Note: the PDK is modified. The flow below ran on ASAP7 with modified .lib files, in which the cells' delays, pin capacitances and power were randomly rescaled. The results are therefore not those of the original ASAP7. The other PDK files (.lef, .gds, wire RC) are unchanged.

[config.mk]
export PLATFORM = asap7
export DESIGN_NAME = lls_seq
export DESIGN_NICKNAME = d
export VERILOG_FILES = /design/src/rtl/lls_seq.sv
export SDC_FILE = /design/constraint.sdc
export NUM_CORES = 1
export LEC_CHECK = 0
export BC_NLDM_LIB_FILES = /design/modified/asap7sc7p5t_AO_RVT_FF_nldm_211120.lib /design/modified/asap7sc7p5t_INVBUF_RVT_FF_nldm_220122.lib /design/modified/asap7sc7p5t_OA_RVT_FF_nldm_211120.lib /design/modified/asap7sc7p5t_SIMPLE_RVT_FF_nldm_211120.lib /design/modified/asap7sc7p5t_SEQ_RVT_FF_nldm_220123.lib
export BUFFER_PORTS_ARGS = -buffer_cell BUFx2_ASAP7_75t_R
export CAP_MARGIN = 20
export CORE_MARGIN = 2
export CORE_UTILIZATION = 50
export CORNER = BC
export DETAILED_ROUTE_END_ITERATION = 10
export GPL_TIMING_DRIVEN = 0
export PLACE_DENSITY_LB_ADDON = 0.25
export SYNTH_ARGS = -nofsm -noshare
export SYNTH_HDL_FRONTEND = slang
export SYNTH_SLANG_ARGS = --single-unit
[constraint.sdc]
# times in ps, capacitances in fF
create_clock -name clk -period 340 [get_ports clk]
set_clock_uncertainty 5 [all_clocks]
set_input_delay 68 -clock clk [delete_from_list [all_inputs] [get_ports clk]]
set_output_delay 68 -clock clk [all_outputs]
set_load 2 [all_outputs]
[src/rtl/lls_seq.sv]
// Sequential left shifter: one bit per clock, valid/ready on both the operand and the result side.
// Optional build macro LLS_ROTATE_EN adds the in_rot port, which selects a rotate-left instead of a zero-fill shift.
module lls_seq #(
  parameter int WIDTH   = 32,
  parameter int SHAMT_W = 5
) (
  input  logic               clk,
  input  logic               rst_n,
  input  logic               in_valid,
  output logic               in_ready,
  input  logic [WIDTH-1:0]   in_num,
  input  logic [SHAMT_W-1:0] in_shamt,
`ifdef LLS_ROTATE_EN
  input  logic               in_rot,
`endif
  output logic               out_valid,
  input  logic               out_ready,
  output logic [WIDTH-1:0]   result,
  output logic               busy
);

  typedef enum logic [1:0] {
    IDLE  = 2'd0,
    SHIFT = 2'd1,
    DONE  = 2'd2
  } state_t;

  state_t             state;
  logic [WIDTH-1:0]   work;
  logic [SHAMT_W-1:0] cnt;
  logic [WIDTH-1:0]   shifted;
  logic               accept;

  assign in_ready = (state == IDLE);
  assign busy     = (state != IDLE);
  assign accept   = in_valid & in_ready;

`ifdef LLS_ROTATE_EN
  logic rot_q;

  // In rotate mode the bit leaving the MSB re-enters at the LSB.
  assign shifted = {work[WIDTH-2:0], rot_q & work[WIDTH-1]};
`else
  assign shifted = work << 1;
`endif

  // NOTE: every register is cleared by the asynchronous reset, so an aborted
  // operation leaves no stale work, count or result behind.
  always_ff @(posedge clk or negedge rst_n) begin
    if (!rst_n) begin
      state     <= IDLE;
      work      <= '0;
      cnt       <= '0;
      result    <= '0;
      out_valid <= 1'b0;
`ifdef LLS_ROTATE_EN
      rot_q     <= 1'b0;
`endif
    end else begin
      // NOTE: non-blocking assignments so that every branch reads the
      // pre-edge value of work and cnt.
      case (state)
        IDLE: begin
          if (accept) begin
            work <= in_num;
            cnt  <= in_shamt;
`ifdef LLS_ROTATE_EN
            rot_q <= in_rot;
`endif
            if (in_shamt == '0) begin
              result    <= in_num;
              out_valid <= 1'b1;
              state     <= DONE;
            end else begin
              state <= SHIFT;
            end
          end
        end
        SHIFT: begin
          work <= shifted;
          cnt  <= cnt - SHAMT_W'(1);
          if (cnt == SHAMT_W'(1)) begin
            result    <= shifted;
            out_valid <= 1'b1;
            state     <= DONE;
          end
        end
        DONE: begin
          if (out_ready) begin
            out_valid <= 1'b0;
            state     <= IDLE;
          end
        end
        default: begin
          out_valid <= 1'b0;
          state     <= IDLE;
        end
      endcase
    end
  end

endmodule

[asap7_excerpts/config.mk]
# From asap7/config.mk (excerpt)
# The design's config.mk overrides what is set with ?=.
export DONT_USE_CELLS          = *x1p*_ASAP7* *xp*_ASAP7*
export DONT_USE_CELLS          += SDF* ICG*
export IO_PLACER_H             ?= M4
export IO_PLACER_V             ?= M5
export MIN_ROUTING_LAYER       ?= M2
export MIN_CLK_ROUTING_LAYER   ?= M4
export MAX_ROUTING_LAYER       ?= M7
[asap7_excerpts/tech.lef]
# From asap7/lef/asap7_tech_1x_201209.lef (excerpt)
LAYER M2
  TYPE ROUTING ;
  DIRECTION HORIZONTAL ;
  WIDTH 0.018 ;
  PITCH 0.045 0.036 ;
END M2
LAYER M3
  TYPE ROUTING ;
  DIRECTION VERTICAL ;
  PITCH 0.036 ;
  WIDTH 0.018 ;
END M3
LAYER M4
  TYPE ROUTING ;
  DIRECTION HORIZONTAL ;
  PITCH 0.048 ;
  WIDTH 0.024 ;
END M4
LAYER M5
  TYPE ROUTING ;
  DIRECTION VERTICAL ;
  PITCH 0.048 ;
  WIDTH 0.024 ;
END M5
LAYER M6
  TYPE ROUTING ;
  DIRECTION HORIZONTAL ;
  PITCH 0.064 ;
  WIDTH 0.032 ;
END M6
LAYER M7
  TYPE ROUTING ;
  DIRECTION VERTICAL ;
  PITCH 0.064 ;
  WIDTH 0.032 ;
  TYPE ROUTING ;
  DIRECTION VERTICAL ;
END M7
# From asap7/lef/asap7sc7p5t_28_R_1x_220121a.lef (excerpt)
SITE asap7sc7p5t
  CLASS CORE ;
  SIZE 0.054 BY 0.270 ;
END asap7sc7p5t
[asap7_excerpts/setRC.tcl]
# From asap7/setRC.tcl (excerpt)
# kohm/um and fF/um, for estimates until the routed wires are extracted.
set_layer_rc -layer M2 -resistance 4.62311E-02 -capacitance 1.84542E-01
set_layer_rc -layer M3 -resistance 3.63251E-02 -capacitance 1.53955E-01
set_layer_rc -layer M4 -resistance 2.03083E-02 -capacitance 1.89434E-01
set_layer_rc -layer M5 -resistance 1.93005E-02 -capacitance 1.71593E-01
set_layer_rc -layer M6 -resistance 1.18619E-02 -capacitance 1.76146E-01
set_layer_rc -layer M7 -resistance 1.25311E-02 -capacitance 1.47030E-01
set_wire_rc -signal -resistance 3.23151E-02 -capacitance 1.73323E-01
set_wire_rc -clock -resistance 5.13971E-02 -capacitance 1.44549E-01
[asap7_excerpts/modified/cells.lib]
/* modified .lib: these are not the original PDK's values */
/* Excerpt of the modified library that the flow read. It holds, for a selection of cell families,
   the type with the most instances after synthesis of run 1. Some cells of the worst setup path
   after layout of run 1 are included. Delay tables are given for some arcs of that path, cut to the
   rows and columns near its slews and loads. The other tables are samples, cut to their first index
   points. Units and nominal conditions, the same in each file, are given once. Other cells,
   attributes and tables are omitted. */
/* /design/modified/asap7sc7p5t_AO_RVT_FF_nldm_211120.lib (modified) */
library (asap7sc7p5t_AO_RVT_FF_nldm_211120) {
  delay_model : table_lookup;
  capacitive_load_unit (1,ff);
  leakage_power_unit : "1pW";
  time_unit : "1ps";
  voltage_unit : "1V";
  nom_voltage : 0.77;
  lu_table_template (delay_template_7x7_x1) {
    variable_1 : input_net_transition;
    variable_2 : total_output_net_capacitance;
  }
  cell (AO21x1_ASAP7_75t_R) {
    area : 0.08748;
    leakage_power () {
      value : 198.477;
    }
    pin (Y) {
      direction : output;
      function : "(A1 * A2) + (B)";
      timing () {
        related_pin : "A1";
        timing_sense : positive_unate;
        timing_type : combinational;
        cell_rise (delay_template_7x7_x1) {
          index_1 ("5, 10, 20");
          index_2 ("0.72, 1.44");
          values ( \
            "14.1513, 16.7619", \
            "15.159, 17.7738", \
            "16.8273, 19.49" \
          );
        }
      }
    }
    pin (A1) {
      direction : input;
      capacitance : 0.576607;
    }
    pin (A2) {
      direction : input;
      capacitance : 0.589781;
    }
    pin (B) {
      direction : input;
      capacitance : 0.590051;
    }
  }
}
/* /design/modified/asap7sc7p5t_INVBUF_RVT_FF_nldm_220122.lib (modified) */
library (asap7sc7p5t_INVBUF_RVT_FF_nldm_211120) {
  lu_table_template (delay_template_7x7_x1) {
    variable_1 : input_net_transition;
    variable_2 : total_output_net_capacitance;
  }
  power_lut_template (power_template_7x7_x1) {
    variable_1 : input_transition_time;
    variable_2 : total_output_net_capacitance;
  }
  cell (BUFx2_ASAP7_75t_R) {
    area : 0.0729;
    leakage_power () {
      value : 223.535;
    }
    pin (Y) {
      direction : output;
      function : "A";
      timing () {
        related_pin : "A";
        timing_sense : positive_unate;
        timing_type : combinational;
        cell_fall (delay_template_7x7_x1) {
          index_1 ("10, 20, 40");
          index_2 ("1.44, 2.88, 5.76, 11.52, 23.04");
          values ( \
            "19.0919, 21.9013, 26.7098, 35.5234, 52.6349", \
            "23.0614, 25.8818, 30.6937, 39.4538, 56.5559", \
            "29.0996, 32.0844, 37.0604, 45.9355, 63.0594" \
          );
        }
      }
    }
    pin (A) {
      direction : input;
      capacitance : 0.732843;
    }
  }
  cell (BUFx3_ASAP7_75t_R) {
    area : 0.08748;
    pin (Y) {
      direction : output;
      function : "A";
      timing () {
        related_pin : "A";
        timing_sense : positive_unate;
        timing_type : combinational;
        cell_fall (delay_template_7x7_x1) {
          index_1 ("5, 10, 20, 40");
          index_2 ("2.88, 5.76, 11.52, 23.04");
          values ( \
            "17.5078, 20.9577, 27.0507, 38.5775", \
            "19.559, 23.0002, 29.0957, 40.6399", \
            "23.4713, 26.9189, 33.0307, 44.5656", \
            "29.4557, 33.0563, 39.2883, 50.878" \
          );
        }
      }
    }
    pin (A) {
      direction : input;
      capacitance : 0.880762;
    }
  }
  cell (INVx1_ASAP7_75t_R) {
    area : 0.04374;
    leakage_power () {
      value : 69.4725;
    }
    pin (Y) {
      direction : output;
      function : "!A";
      timing () {
        related_pin : "A";
        timing_sense : negative_unate;
        timing_type : combinational;
        cell_fall (delay_template_7x7_x1) {
          index_1 ("10, 20, 40, 80");
          index_2 ("0.72, 1.44");
          values ( \
            "5.4967, 7.38114", \
            "6.9205, 9.44899", \
            "8.69645, 12.1055", \
            "10.7937, 15.3682" \
          );
        }
      }
      internal_power () {
        related_pin : "A";
        rise_power (power_template_7x7_x1) {
          index_1 ("5, 10, 20");
          index_2 ("0.72, 1.44");
          values ( \
            "0.156114, 0.160783", \
            "0.150311, 0.153121", \
            "0.152338, 0.153436" \
          );
        }
      }
    }
    pin (A) {
      direction : input;
      capacitance : 0.642693;
    }
  }
}
/* /design/modified/asap7sc7p5t_OA_RVT_FF_nldm_211120.lib (modified) */
library (asap7sc7p5t_OA_RVT_FF_nldm_211120) {
  lu_table_template (delay_template_7x7_x1) {
    variable_1 : input_net_transition;
    variable_2 : total_output_net_capacitance;
  }
  power_lut_template (power_template_7x7_x1) {
    variable_1 : input_transition_time;
    variable_2 : total_output_net_capacitance;
  }
  cell (OA21x2_ASAP7_75t_R) {
    area : 0.10206;
    leakage_power () {
      value : 274.672;
    }
    pin (Y) {
      direction : output;
      function : "(A1 * B) + (A2 * B)";
      timing () {
        related_pin : "A1";
        timing_sense : positive_unate;
        timing_type : combinational;
        cell_rise (delay_template_7x7_x1) {
          index_1 ("5, 10, 20");
          index_2 ("1.44, 2.88, 5.76");
          values ( \
            "18.6205, 21.6333, 26.7939", \
            "20.3604, 23.3739, 28.5305", \
            "23.6963, 26.6787, 31.8248" \
          );
        }
      }
      internal_power () {
        related_pin : "B";
        when : "(!A1 * A2)";
        rise_power (power_template_7x7_x1) {
          index_1 ("5, 10");
          index_2 ("1.44, 2.88");
          values ( \
            "0.289641, 0.303045", \
            "0.281771, 0.294285" \
          );
        }
      }
    }
    pin (A1) {
      direction : input;
      capacitance : 0.766763;
    }
    pin (A2) {
      direction : input;
      capacitance : 0.804128;
    }
    pin (B) {
      direction : input;
      capacitance : 0.789038;
    }
  }
}
/* /design/modified/asap7sc7p5t_SIMPLE_RVT_FF_nldm_211120.lib (modified) */
library (asap7sc7p5t_SIMPLE_RVT_FF_nldm_250407) {
  lu_table_template (delay_template_7x7) {
    variable_1 : input_net_transition;
    variable_2 : total_output_net_capacitance;
  }
  cell (AND3x1_ASAP7_75t_R) {
    area : 0.08748;
    cell_leakage_power : 165.075;
    leakage_power () {
      value : 165.075;
    }
    pin (Y) {
      direction : output;
      function : "(A * B * C)";
      timing () {
        related_pin : "A";
        timing_sense : positive_unate;
        timing_type : combinational;
        cell_rise (delay_template_7x7) {
          index_1 ("5, 10");
          index_2 ("0.72, 1.44, 2.88");
          values ( \
            "22.6085, 26.283, 32.5573", \
            "24.4109, 28.0649, 34.3296" \
          );
        }
      }
    }
    pin (A) {
      direction : input;
      capacitance : 0.757854;
    }
    pin (B) {
      direction : input;
      capacitance : 0.710439;
    }
    pin (C) {
      direction : input;
      capacitance : 0.748684;
    }
  }
  cell (NAND2x1_ASAP7_75t_R) {
    area : 0.08748;
    cell_leakage_power : 91.2785;
    leakage_power () {
      value : 91.2785;
    }
    pin (Y) {
      direction : output;
      function : "(!A) + (!B)";
      timing () {
        related_pin : "B";
        timing_sense : negative_unate;
        timing_type : combinational;
        cell_rise (delay_template_7x7) {
          index_1 ("20, 40, 80");
          index_2 ("1.44, 2.88");
          values ( \
            "14.766, 19.8545", \
            "19.5385, 26.2187", \
            "26.5296, 35.2868" \
          );
        }
      }
    }
    pin (A) {
      direction : input;
      capacitance : 1.23004;
    }
    pin (B) {
      direction : input;
      capacitance : 1.23183;
    }
  }
  cell (NOR2x1_ASAP7_75t_R) {
    area : 0.08748;
    cell_leakage_power : 59.176;
    leakage_power () {
      value : 59.176;
    }
    pin (Y) {
      direction : output;
      function : "(!A * !B)";
      timing () {
        related_pin : "A";
        timing_sense : negative_unate;
        timing_type : combinational;
        cell_rise (delay_template_7x7) {
          index_1 ("5, 10");
          index_2 ("0.72, 1.44, 2.88");
          values ( \
            "6.72714, 8.60009, 12.2633", \
            "7.93548, 9.86821, 13.5498" \
          );
        }
      }
    }
    pin (A) {
      direction : input;
      capacitance : 1.51432;
    }
    pin (B) {
      direction : input;
      capacitance : 1.53482;
    }
  }
  cell (OR3x1_ASAP7_75t_R) {
    area : 0.08748;
    cell_leakage_power : 99.7452;
    leakage_power () {
      value : 99.7452;
    }
    pin (Y) {
      direction : output;
      function : "(A) + (B) + (C)";
      timing () {
        related_pin : "A";
        timing_sense : positive_unate;
        timing_type : combinational;
        cell_rise (delay_template_7x7) {
          index_1 ("5, 10, 20");
          index_2 ("0.72, 1.44");
          values ( \
            "9.08683, 10.9802", \
            "10.3669, 12.2626", \
            "12.1154, 14.0384" \
          );
        }
      }
    }
    pin (A) {
      direction : input;
      capacitance : 0.875951;
    }
    pin (B) {
      direction : input;
      capacitance : 0.821671;
    }
    pin (C) {
      direction : input;
      capacitance : 0.865999;
    }
  }
  cell (TIEHIx1_ASAP7_75t_R) {
    area : 0.04374;
    cell_leakage_power : 1.86807;
    leakage_power () {
      value : 1.86807;
    }
    pin (H) {
      direction : output;
      function : "1";
    }
  }
  cell (XNOR2x2_ASAP7_75t_R) {
    area : 0.16038;
    cell_leakage_power : 262.421;
    leakage_power () {
      value : 262.421;
    }
    pin (Y) {
      direction : output;
      function : "(A * B) + (!A * !B)";
      timing () {
        related_pin : "A";
        timing_sense : non_unate;
        timing_type : combinational;
        cell_rise (delay_template_7x7) {
          index_1 ("5, 10, 20");
          index_2 ("1.44, 2.88");
          values ( \
            "21.7721, 24.1528", \
            "22.9852, 25.3717", \
            "25.1085, 27.4919" \
          );
        }
      }
    }
    pin (A) {
      direction : input;
      capacitance : 1.17964;
    }
    pin (B) {
      direction : input;
      capacitance : 1.10563;
    }
  }
}
/* /design/modified/asap7sc7p5t_SEQ_RVT_FF_nldm_220123.lib (modified) */
library (asap7sc7p5t_SEQ_RVT_FF_nldm_220123) {
  lu_table_template (delay_template_7x7) {
    variable_1 : input_net_transition;
    variable_2 : total_output_net_capacitance;
  }
  power_lut_template (passive_power_template_7x1) {
    variable_1 : input_transition_time;
  }
  cell (DFFASRHQNx1_ASAP7_75t_R) {
    area : 0.37908;
    leakage_power () {
      value : 327.954;
    }
    pin (QN) {
      direction : output;
      function : "IQN";
      timing () {
        related_pin : "CLK";
        timing_sense : non_unate;
        timing_type : rising_edge;
        cell_fall (delay_template_7x7) {
          index_1 ("20, 40");
          index_2 ("0.72, 1.44, 2.88");
          values ( \
            "40.4482, 44.3262, 50.5881", \
            "44.5568, 48.4315, 54.6843" \
          );
        }
      }
    }
    pin (CLK) {
      direction : input;
      capacitance : 0.488057;
      internal_power () {
        when : "(!D * !RESETN * !SETN * !QN)";
        rise_power (passive_power_template_7x1) {
          index_1 ("5, 10");
          values ( \
            "0.54858, 0.540642" \
          );
        }
      }
    }
    pin (D) {
      direction : input;
      capacitance : 0.604726;
    }
    pin (RESETN) {
      direction : input;
      capacitance : 0.778822;
    }
    pin (SETN) {
      direction : input;
      capacitance : 1.12953;
    }
    ff (IQN,IQNN) {
      clear : "!SETN";
      clocked_on : "CLK";
      next_state : "!D";
      preset : "!RESETN";
    }
  }
}
(results with the modified .lib)
After elaboration in Yosys (flattened, before gate mapping)
Index checks and enable logic that the tools add are counted.

storage, ports and cells
  bits in registers = 71
  latch bits = 0
  RAM bits = 0
  memory bits (read-only) = 0
  output and inout port bits = 35
  memories kept = 0

operators by class
  add/sub/neg operators = 1
  $mul = 0
  divide/modulo/power cells = 0
  $lt $le $gt $ge = 0
  equal/unequal tests = 7
  shift-type cells = 0
  muxes and demuxes = 18
  bitwise gates (word level) = 1
  reductions and logical operators = 8

operator list
  operator                                               count
  2-to-1 mux 32 bit                                      3
  case mux 32 bit (2 select lines)                       1
  case mux 31 bit (2 select lines)                       1
  2-to-1 mux 31 bit                                      1
  case mux 5 bit (2 select lines)                        1
  2-to-1 mux 2 bit                                       4
  AND reduction 4 bit                                    2
  case mux 2 bit (3 select lines)                        1
  equality test 5 x 1 -> 1 bit, second input constant    1
  zero test 5 bit                                        1
  2-to-1 mux 5 bit                                       1
  subtractor 5 x 1 -> 5 bit, second input constant       1
  2-to-1 mux 1 bit                                       4
  inequality test 2 x 1 -> 1 bit, second input constant  2
  inequality test 2 bit, second input constant           2
  nonzero test 2 bit                                     2
  case mux 1 bit (3 select lines)                        1
  AND reduction 3 bit                                    1
  equality test 2 x 1 -> 1 bit, second input constant    1
  equality test 2 bit, second input constant             1
  zero test 2 bit                                        1
  AND reduction 2 bit                                    1
  bitwise AND 1 bit                                      1

Longest topological paths before layout
Gate-level depths: netlist of run 1.

  word-level depth = 4
  gate-level depth with buffers = 7
  depth with buffers taken out = 4

Least setup slack after synthesis of run 1
Ideal clock, no wire load.

  kind = register to register
  start = reg cnt[1]
  end = reg result[23]
  setup time = 14.6 ps
  arrival = 207.8 ps
  required time = 320.4 ps
  setup slack = 112.6 ps
  cell stages (with the launch flop) = 6
  buffers on the path = 1
  period minus slack after synthesis = 227.4 ps
  cells stage by stage = DFFASRHQNx1 > AND4x2 > AND4x2 > BUFx6f > OR3x1 > OA21x2

between the ends
  cells in the longest elaborated chain, start to end = 3

ends and longest elaborated chain
  element                          line  source
  start: declaration               30    logic [SHAMT_W-1:0] cnt;
  start signal: assignment         66    cnt <= in_shamt;
  start signal: assignment         81    cnt <= cnt - SHAMT_W'(1);
  equality test 5 x 1 -> 1 bit     82    if (cnt == SHAMT_W'(1)) begin
  inequality test 2 bit (no line)  --
  AND reduction 4 bit (no line)    --
  end signal: assignment           71    result <= in_num;
  end signal: assignment           83    result <= shifted;
  end: declaration                 18    output logic [WIDTH-1:0] result,

Every way passes these cells.
A chain may end at the register's enable or synchronous reset.

Worst setup path in the final report of run 1
  start = reg state[1]
  end = out in_ready

between the ends
  cells in the longest elaborated chain, start to end = 1

ends and longest elaborated chain
  element                   line  source
  start: declaration        28    state_t state;
  start signal: assignment  51    state <= IDLE;
  start signal: assignment  73    state <= DONE;
  start signal: assignment  75    state <= SHIFT;
  zero test 2 bit           34    assign in_ready = (state == IDLE);
  end: declaration          10    output logic in_ready,

Every way passes these cells.

The excerpt's cells in the synthesized netlist of run 1
cells by type
  library cell                   count  area of all instances (um2)
  INVx1                          72     3.149
  DFFASRHQNx1                    71     26.915
  OA21x2                         62     6.328
  AO21x1                         36     3.149
  NAND2x1                        36     3.149
  AND3x1                         35     3.062
  OR3x1                          32     2.799
  BUFx2                          14     1.021
  BUFx3                          10     0.875
  NOR2x1                         3      0.262
  XNOR2x2                        1      0.160
  TIEHIx1                        1      0.044
  types not in the excerpt (18)  37     4.432
  total                          410    55.346

Slew, load and delay along the final worst setup path of run 1
Loads are pin plus wire capacitance. Wire resistance can move a delay away from a plain table lookup.

start of the path
  kind = register to output
  launch clock arrival = 63.8 ps

arc by arc
  library cell  pins       transitions   wire delay to the input (ps)  slew at the input (ps)  load (fF)  cell delay (ps)  output arrival (ps)
  DFFASRHQNx1   CLK to QN  rise to fall  0.0                           34.2                    0.93       44.5             108.2
  BUFx3         A to Y     fall to fall  0.1                           15.3                    8.22       27.2             135.5
  BUFx2         A to Y     fall to fall  1.0                           22.8                    9.88       37.3             173.9
  NAND2x1       B to Y     fall to rise  0.6                           37.2                    1.52       19.2             193.7
  INVx1         A to Y     rise to fall  0.2                           21.9                    1.38       9.5              203.3
  BUFx2         A to Y     fall to fall  0.1                           11.4                    2.19       21.0             224.4

end of the path
  arrival = 224.7 ps
  required time = 267.0 ps
  setup slack = 42.3 ps

(results with the modified .lib)
==> results of run 1 <==
[flip-flops by register name, indices dropped and copies added, names as in the netlist]
signal	flops
result	32
work	31
cnt	5
state	2
out_valid	1
[synth_stat cells (all sizes together)]
library cell,count,share of area
NAND2,36,0.057
AND2,3,0.0047
OAI21,2,0.0042
AOI21,3,0.0063
TIEHI,1,0.00079
AND5,2,0.0042
NOR3,1,0.0029
INV,73,0.058
OR3,34,0.054
AO21,36,0.057
BUF,30,0.049
AND4,3,0.0063
NOR2,3,0.0047
AO22,4,0.0095
OR5,1,0.0021
OAI22,1,0.0026
XNOR2,1,0.0029
NAND3,1,0.0029
AO221,2,0.0053
OA211,1,0.0021
OA21,62,0.11
AO32,2,0.0042
OR2,2,0.0032
DFFASRHQN,71,0.49
AND3,35,0.055
[area by class of cell]
| type | count | area share |
|---|---|---|
| Sequential cell | 71 | 0.399 |
| Multi-Input combinational cell | 235 | 0.333 |
| Timing Repair Buffer | 75 | 0.0811 |
| Inverter | 73 | 0.0476 |
| Tie cell | 71 | 0.0461 |
| Buffer | 30 | 0.0402 |
| Tap cell | 76 | 0.0329 |
| Clock buffer | 12 | 0.0149 |
| Clock inverter | 4 | 0.00476 |
[report_power, final]
part	internal [mW]	switching, mW
clock	0.0979	0.115
combinational	0.788	0.557
sequential	0.933	0.0987
[metal layers]
metal | GRT usage | part of all wire | vias to the layer above
M4 | 0.0212 | 0.092 | 52
M1 | - | - | 1583
M7 | 0 | 0 | -
M6 | 0 | 0 | 0
M5 | 0.0320 | 0.057 | 2
M2 | 0.166 | 0.38 | 2299
M3 | 0.135 | 0.47 | 272
[per-stage QoR]
stage,total power [mW],std cells
after floorplan,2.15,480
after global placement,2.38,631
final,2.59,647
after CTS,2.60,647
after global routing,2.67,647
after detailed placement,2.40,631
[kinds of logic (layout without fill, tap and decap cells)]
family | count (synthesis) | after routing | share of synthesized area
and+or+nand+nor | 121 | 121 | 0.198
xor gates and xnor gates | 1 | 1 | 0.00290
other | 1 | 71 | 0.000790
buffers and inverters | 103 | 194 | 0.107
DFF | 71 | 71 | 0.486
AOI/OAI and AO/OA | 113 | 113 | 0.205
[worst max-delay path, delay by kind of cell (launching register included)]
kind	cells	cell delay (ps)
buffers and inverters	4	95
flip-flops	1	44
AND/OR/NAND/NOR	1	19
[worst max-delay path by stage]
stage	startpoint	to	slack, ps	cells past startpoint
after global routing	state[1]	in_ready	28	5
final	state[1]	in_ready	42	5
after CTS	state[1]	in_ready	40	5
after detailed placement	in_shamt[2]	result[21]	84	6
after global placement	in_shamt[3]	result[20]	85	6
after floorplan	cnt[1]	result[23]	113	5
==> results.yml, run 1 <==
placed_design:
  place_area_sq_um: 66.1
  dp_hpwl_microns: 925
  routabilityCongestion: 0.542
  io_buffers: 75
  pre_cts_slack_ps: 84.3
floorplan:
  core_sq_um: 107
  row_count: 38
  die_area_sq_um: 211
  die_w_microns: 14.5
  io_pins: 76
  die_h_microns: 14.5
  start_util: 0.518
worst_setup_path:
  crit_arrival_ps: 225
  path_common_cell: "BUFx2"
  path_class: "flop to primary output"
  cp_max_fo: 10
  slowest_delay_ps: 44
  r2r-start: "cnt[1]"
  path_cells: "BUFx3, BUFx2, NAND2x1, INVx1, BUFx2"
  rr_worst_depth: 5
  end_kind: "primary output"
  startpoint_type: "flop"
  reg2reg_slack_ps: 87
  worstPathRequired_ps: 267
  reg2reg_to: "result[21]"
  crit_slowest_cell: "DFFASRHQNx1"
synthesis:
  synth_warnings: 1
  synthCells: 410
  synth.avg_cell_area_sq_um: 0.135
  synth_area_sq_um: 55.3
  synth-seq-cells: 71
  ys_seq_area_frac: 0.486
  ys_types: 30
sta:
  setup_viol: 0
  final_hold_viol_count: 0
  timing.hold.ws_ps: 18.5
  setup_ws_ps: 42.3
  setup_tns_ps: 0
  drv_slew: 0
  slew_headroom: 0.0751
  tightest_slew_ps: 296
  rsz0062_at_grt: "false"
  fmax_mhz: 3360
  post-route-period-util: 0.876
  min_period_ps: 298
clocking:
  cts_buffer_depth: 2
  htree_levels: 3
  tritoncts: "done"
  clk_latency_ps: 65
  clk_pin_slew_ps: 35
  postCtsSetupBuffers: 0
  cts-root-buf: "BUFx2"
  clock-sinks: 71
  postCtsHoldBufs: 0
  cts_resized: 0
  numCtsBuffers: 9
finish:
  final_common_cell: "BUFx2"
  fin_nets: 607
  drive_above_1_share: 0.343
  mostFrequentLayoutCells: "BUFx2 (98), INVx1 (72), DFFASRHQNx1 (71), TIEHIx1 (71), OA21x2 (62)"
  final_cell_area_sq_um: 67.4
  multi_input_area_sq_um: 22.5
  syn_to_final_growth_pct: 21.8
  regArea_sq_um: 26.9
  finish.utilization: 0.630
  fill_cells: 618
  antennaDiodeCount: 0
global_routing:
  grt.overflow.total: 0
  grt_first_pass_wirelength_mm: 1.98
  grt_max_degree: 72
  grt_pass1_vias: 3920
  gr-usage-all-layers: 0.0720
power:
  p_leak_nw: 69.2
  power_density_nw_per_um2: 38400
  ir_worst_vdd_mv: 12.8
route:
  ant_nets: 0
  wl_per_cell_microns: 1.92
  m4WireLength_microns: 114
  firstDrtPassIters: 3
  m3_wirelength_microns: 578
  drcViolationCount: 0
  dr_total_vias: 4208
  routed_via_density: 6.50
  drt_wl_total_mm: 1.24
  wl_m2_microns: 478
  first_iter_violations: 121
worst_hold_path:
  hold_class: "primary input to flop"
  hp-start: "in_shamt[4]"
  hold_end: "cnt[4]"
  hold_depth: 3
flow_run:
  maxCapViolCount: 0
status:
  status: "complete, no violations"
(Power assumes the default switching activity.)
==> run 2, diff against run 1 <==
- CTS_BUF_LIST: default -> BUFx4_ASAP7_75t_R BUFx8_ASAP7_75t_R
(results with the modified .lib)
==> run 2 against run 1 <==
Count of clock-buffer cells in the layout is 1 lower. Hold slack better by 3.0 ps. Cell count stayed put. Largest cell class unchanged.
==> results.yml, run 2 (synthesized netlist as in run 1, its figures left out) <==
placed_design:
  pre_cts_slack_ps: 84.3
  routabilityCongestion: 0.542
  io_buffers: 75
  dp_hpwl_microns: 925
  dp.cells: 631
global_routing:
  grt_pass1_vias: 3928
  grt_first_pass_wirelength_mm: 1.98
  grt_max_degree: 72
  grt.overflow.total: 0
  gr-usage-all-layers: 0.0720
sta:
  setup_viol: 0
  drv_slew: 0
  min_period_ps: 295
  fmax_mhz: 3390
  setup_ws_ps: 44.7
  setup_tns_ps: 0
  rsz0062_at_grt: "false"
  final_hold_viol_count: 0
  tightest_slew_ps: 302
  post-route-period-util: 0.868
  timing.hold.ws_ps: 21.5
  slew_headroom: 0.0573
worst_setup_path:
  end_kind: "primary output"
  crit_arrival_ps: 222
  path_class: "flop to primary output"
  path_buf_inv: 4
  path_common_cell: "BUFx2"
  path_cells: "BUFx3, BUFx2, NAND2x1, INVx1, BUFx2"
  cp_max_fo: 10
  crit_family: "buffers and inverters"
  reg2reg_slack_ps: 89
  worstPathRequired_ps: 267
  slowest_delay_ps: 42
  crit_slowest_cell: "DFFASRHQNx1"
  startpoint_type: "flop"
finish:
  regArea_sq_um: 26.9
  largest_reg_flops: 32
  reg.largest.list: "result x32, work x31, cnt x5"
  multi_input_area_sq_um: 22.5
  finish.utilization: 0.633
  finalNonFillerCells: 647
  final_common_cell: "BUFx2"
  largest_register: "result"
  drive_above_1_share: 0.343
  antennaDiodeCount: 0
  mostFrequentLayoutCells: "BUFx2 (89), INVx1 (72), DFFASRHQNx1 (71), TIEHIx1 (71), OA21x2 (62)"
  fill_cells: 616
  fin_nets: 607
  syn_to_final_growth_pct: 22.4
power:
  power_density_nw_per_um2: 38900
  p_leak_nw: 70.1
  ir_worst_vdd_mv: 13.4
clocking:
  htree_levels: 3
  clk_pin_slew_ps: 23
  cts-root-buf: "BUFx4"
  clock-sinks: 71
  tritoncts: "done"
  postCtsSetupBuffers: 0
  cts_resized: 0
  postCtsHoldBufs: 0
  clk_latency_ps: 64
  numCtsBuffers: 9
  cts_buffer_depth: 2
floorplan:
  start_util: 0.518
  die_h_microns: 14.5
  core_sq_um: 107
  row_count: 38
  io_pins: 76
  die_w_microns: 14.5
  die_area_sq_um: 211
route:
  firstDrtPassIters: 2
  drt_wl_total_mm: 1.24
  dr_total_vias: 4255
  first_iter_violations: 106
  drcViolationCount: 0
  ant_nets: 0
  wl_per_cell_microns: 1.92
  routed_via_density: 6.58
status:
  status: "complete, no violations"
worst_hold_path:
  hold_class: "primary input to flop"
flow_run:
  maxCapViolCount: 0
==> run 2: changes by cell type in the layout (fill, tap and decap cells not counted) <==
| cell | change |
|---|---|
| BUFx2 | -9 |
| BUFx4 | +9 |
| BUFx5 | -2 |
| BUFx8 | +2 |
| BUFx4f | -1 |
| INVx2 | +1 |
==> run 2: cell type report <==
type	count	share of cell area
inverters	73	0.0474
repair buffers	75	0.0807
multi-input cells	235	0.332
clock buffers	11	0.0187
plain buffers	30	0.0400
tie cells	71	0.0458
clock inverters	5	0.00560
well taps	76	0.0327
flip-flops and latches	71	0.397
==> run 2: worst reg2reg max path, stage delays in order, from the launching register on <==
cell         delay (ps)
DFFASRHQNx1          57
AND4x2               51
AND4x2               56
BUFx6f               31
OR3x1                19
OA21x2               19
==> run 2: power by group <==
| part | internal, mW | total [mW] | switching (mW) |
|---|---|---|---|
| clock network | 0.142 | 0.259 | 0.117 |
| registers | 0.933 | 1.03 | 0.0986 |
| logic | 0.788 | 1.35 | 0.558 |
==> run 2: per-layer routing <==
| layer | vias up | global-route usage | wire [microns] |
|---|---|---|---|
| M7 | - | 0 | 0 |
| M6 | 0 | 0 | 0 |
| M5 | 2 | 0.0285 | 68 |
| M4 | 55 | 0.0234 | 120 |
| M3 | 287 | 0.135 | 577 |
| M2 | 2328 | 0.167 | 478 |
| M1 | 1583 | - | - |
==> run 2: path summary, 6_finish.rpt <==
path | from | endpoint | cells past startpoint
max | state[1] | in_ready | 5
min | out_ready | state[1] | 3
max reg2reg | cnt[1] | result[16] | 5
min reg2reg | out_valid | out_valid | 1
max in group asynchronous | rst_n | work[22] | 1
min in group asynchronous | rst_n | result[1] | 1
==> run 2: metrics by stage <==
stage               area [sq um]  power [mW]
floorplan                   58.4        2.15
global placement            66.1        2.38
detailed placement          66.1        2.40
CTS                         67.7        2.64
global route                67.7        2.71
finish                      67.7        2.64
==> run 3, diff against run 2 <==
- ABC_AREA: default -> 1
(results with the modified .lib)
==> run 3 against run 2 <==
First-iteration DRC count fell by 24%. Non-clock buffer count decreased by 2. Synthesized area rose by 11%. Setup slack improved by 24 ps. Flip-flop and latch count did not move. Count of clock-buffer cells in the layout fell by 1. Hold slack better by 4.0 ps. Largest power group unchanged.
==> results.yml, run 3 <==
clocking:
  numCtsBuffers: 9
  postCtsSetupBuffers: 0
  cts_resized: 0
  htree_levels: 3
  cts_buffer_depth: 2
  clock-sinks: 71
  clk_pin_slew_ps: 20
  cts-root-buf: "BUFx4"
  clk_latency_ps: 63
  postCtsHoldBufs: 0
  tritoncts: "done"
worst_setup_path:
  end_kind: "primary output"
  startpoint_type: "flop"
  cp_max_fo: 7
  rr_worst_depth: 7
  crit_arrival_ps: 199
  path_class: "flop to primary output"
  worstPathRequired_ps: 267
sta:
  final_hold_viol_count: 0
  setup_viol: 0
  post-route-period-util: 0.799
  slew_headroom: 0.0559
  timing.hold.ws_ps: 25.5
  min_period_ps: 272
  setup_ws_ps: 68.5
  rsz0062_at_grt: "false"
  drv_slew: 0
  fmax_mhz: 3680
  setup_tns_ps: 0
  tightest_slew_ps: 302
route:
  routed_via_density: 6.24
  wl_per_cell_microns: 1.84
  drcViolationCount: 0
  wl_m2_microns: 457
  m4WireLength_microns: 116
  firstDrtPassIters: 4
  drt_wl_total_mm: 1.22
  m3_wirelength_microns: 587
  first_iter_violations: 81
  dr_total_vias: 4143
  ant_nets: 0
floorplan:
  die_h_microns: 15.1
  core_sq_um: 118
  die_w_microns: 15.1
  io_pins: 76
  die_area_sq_um: 227
  start_util: 0.517
  row_count: 40
finish:
  antennaDiodeCount: 0
  final_cell_area_sq_um: 73.5
  mostFrequentLayoutCells: "BUFx2 (87), NOR2x1 (74), DFFASRHQNx1 (71), TIEHIx1 (71), INVx1 (49)"
  fin_nets: 620
  largest_register: "result"
  drive_above_1_share: 0.216
  final_common_cell: "BUFx2"
  largest_reg_flops: 32
  finish.utilization: 0.621
  reg.largest.list: "result x32, work x31, cnt x5"
  finalNonFillerCells: 664
  syn_to_final_growth_pct: 20.1
synthesis:
  synthCells: 423
  synth.avg_cell_area_sq_um: 0.145
  synth-seq-cells: 71
  ys_top_cells_by_count: "NOR2x1 (74), DFFASRHQNx1 (71), INVx1 (47)"
  synth_area_sq_um: 61.2
  synth_area_leader_cell: "DFFASRHQNx1"
  ys_top_cells_by_area: "DFFASRHQNx1 (44%), NOR2x1 (11%), NAND3x1 (8.9%)"
  ys_types: 27
  synth_warnings: 1
  netlist.area_leader.share: 0.440
  synth_most_common_cell: "NOR2x1"
  ys_seq_area_frac: 0.440
  synthFlopType: "DFFASRHQNx1"
  synth_async_sr_flop_share: 1.00
power:
  p_leak_nw: 60.4
  power_mw: 2.92
  power_density_nw_per_um2: 39800
  ir_worst_vdd_mv: 14.8
global_routing:
  grt_pass1_vias: 4045
  grt.overflow.total: 0
  gr-usage-all-layers: 0.0672
  grt_first_pass_wirelength_mm: 2.00
  grt_max_degree: 72
status:
  status: "complete, no violations"
placed_design:
  routabilityCongestion: 0.539
  pre_cts_slack_ps: 70.5
  dp_hpwl_microns: 937
  io_buffers: 75
  dp.cells: 648
  place_area_sq_um: 72.1
flow_run:
  maxCapViolCount: 0
worst_hold_path:
  hold_depth: 3
  hold_class: "primary input to flop"
==> run 3: cell types whose count changed after synthesis, sizes merged, moves of 33 or more <==
cell   previous run  this run
AND3             35         1
AOI21             3        38
NAND3             1        34
NOR2              3        76
OA21             62         1
OAI21             2        37
OR3              34         1
==> run 3: layout make-up <==
class,count,area (sq um)
flip-flops and latches,71,26.9
multi-input cells,274,29.3
fillers,664,44.9
clock buffers,10,1.09
plain buffers,28,2.71
well taps,80,2.33
tie cells,71,3.11
clock inverters,6,0.335
repair buffers,75,5.47
inverters,49,2.22
==> run 3: logic make-up (layout without fill, tap and decap cells) <==
family                    Yosys count  in the layout  share of synthesized area
and+or+nand+nor                   155            155                      0.267
AOI/OAI and AO/OA                 118            118                      0.209
buffers and inverters              77            168                     0.0805
DFF                                71             71                      0.440
other                               1             71                   0.000715
xor gates and xnor gates            1              1                    0.00262
==> run 3: report_power, final <==
part / total, mW / internal, mW / switching (mW)
combinational: 1.66 / 0.689 / 0.975
sequential: 1.03 / 0.914 / 0.116
clock: 0.230 / 0.120 / 0.110
==> run 3: routing by layer <==
layer  global-route usage  vias up  part of all wire
M5                 0.0257        0             0.047
M7                      0        -                 0
M3                  0.132      229              0.48
M4                 0.0248       55             0.095
M1                      -     1596                 -
M6                      0        0                 0
M2                  0.146     2263              0.37
==> run 3: worst paths after layout <==
kind	startpoint	endpoint	slack, ps
worst min-delay path	in_shamt[2]	cnt[2]	25
worst min register to register	cnt[1]	cnt[1]	42
worst max-delay path	state[0]	in_ready	68
worst max register to register	state[1]	work[17]	88
max in group asynchronous	rst_n	result[14]	210
min in group asynchronous	rst_n	result[26]	56
==> run 3: critical path: stages (launching register included) <==
cell and delay (ps):
DFFASRHQNx1 45, BUFx4f 28, NAND2x1 27, INVx1 12
BUFx2 23
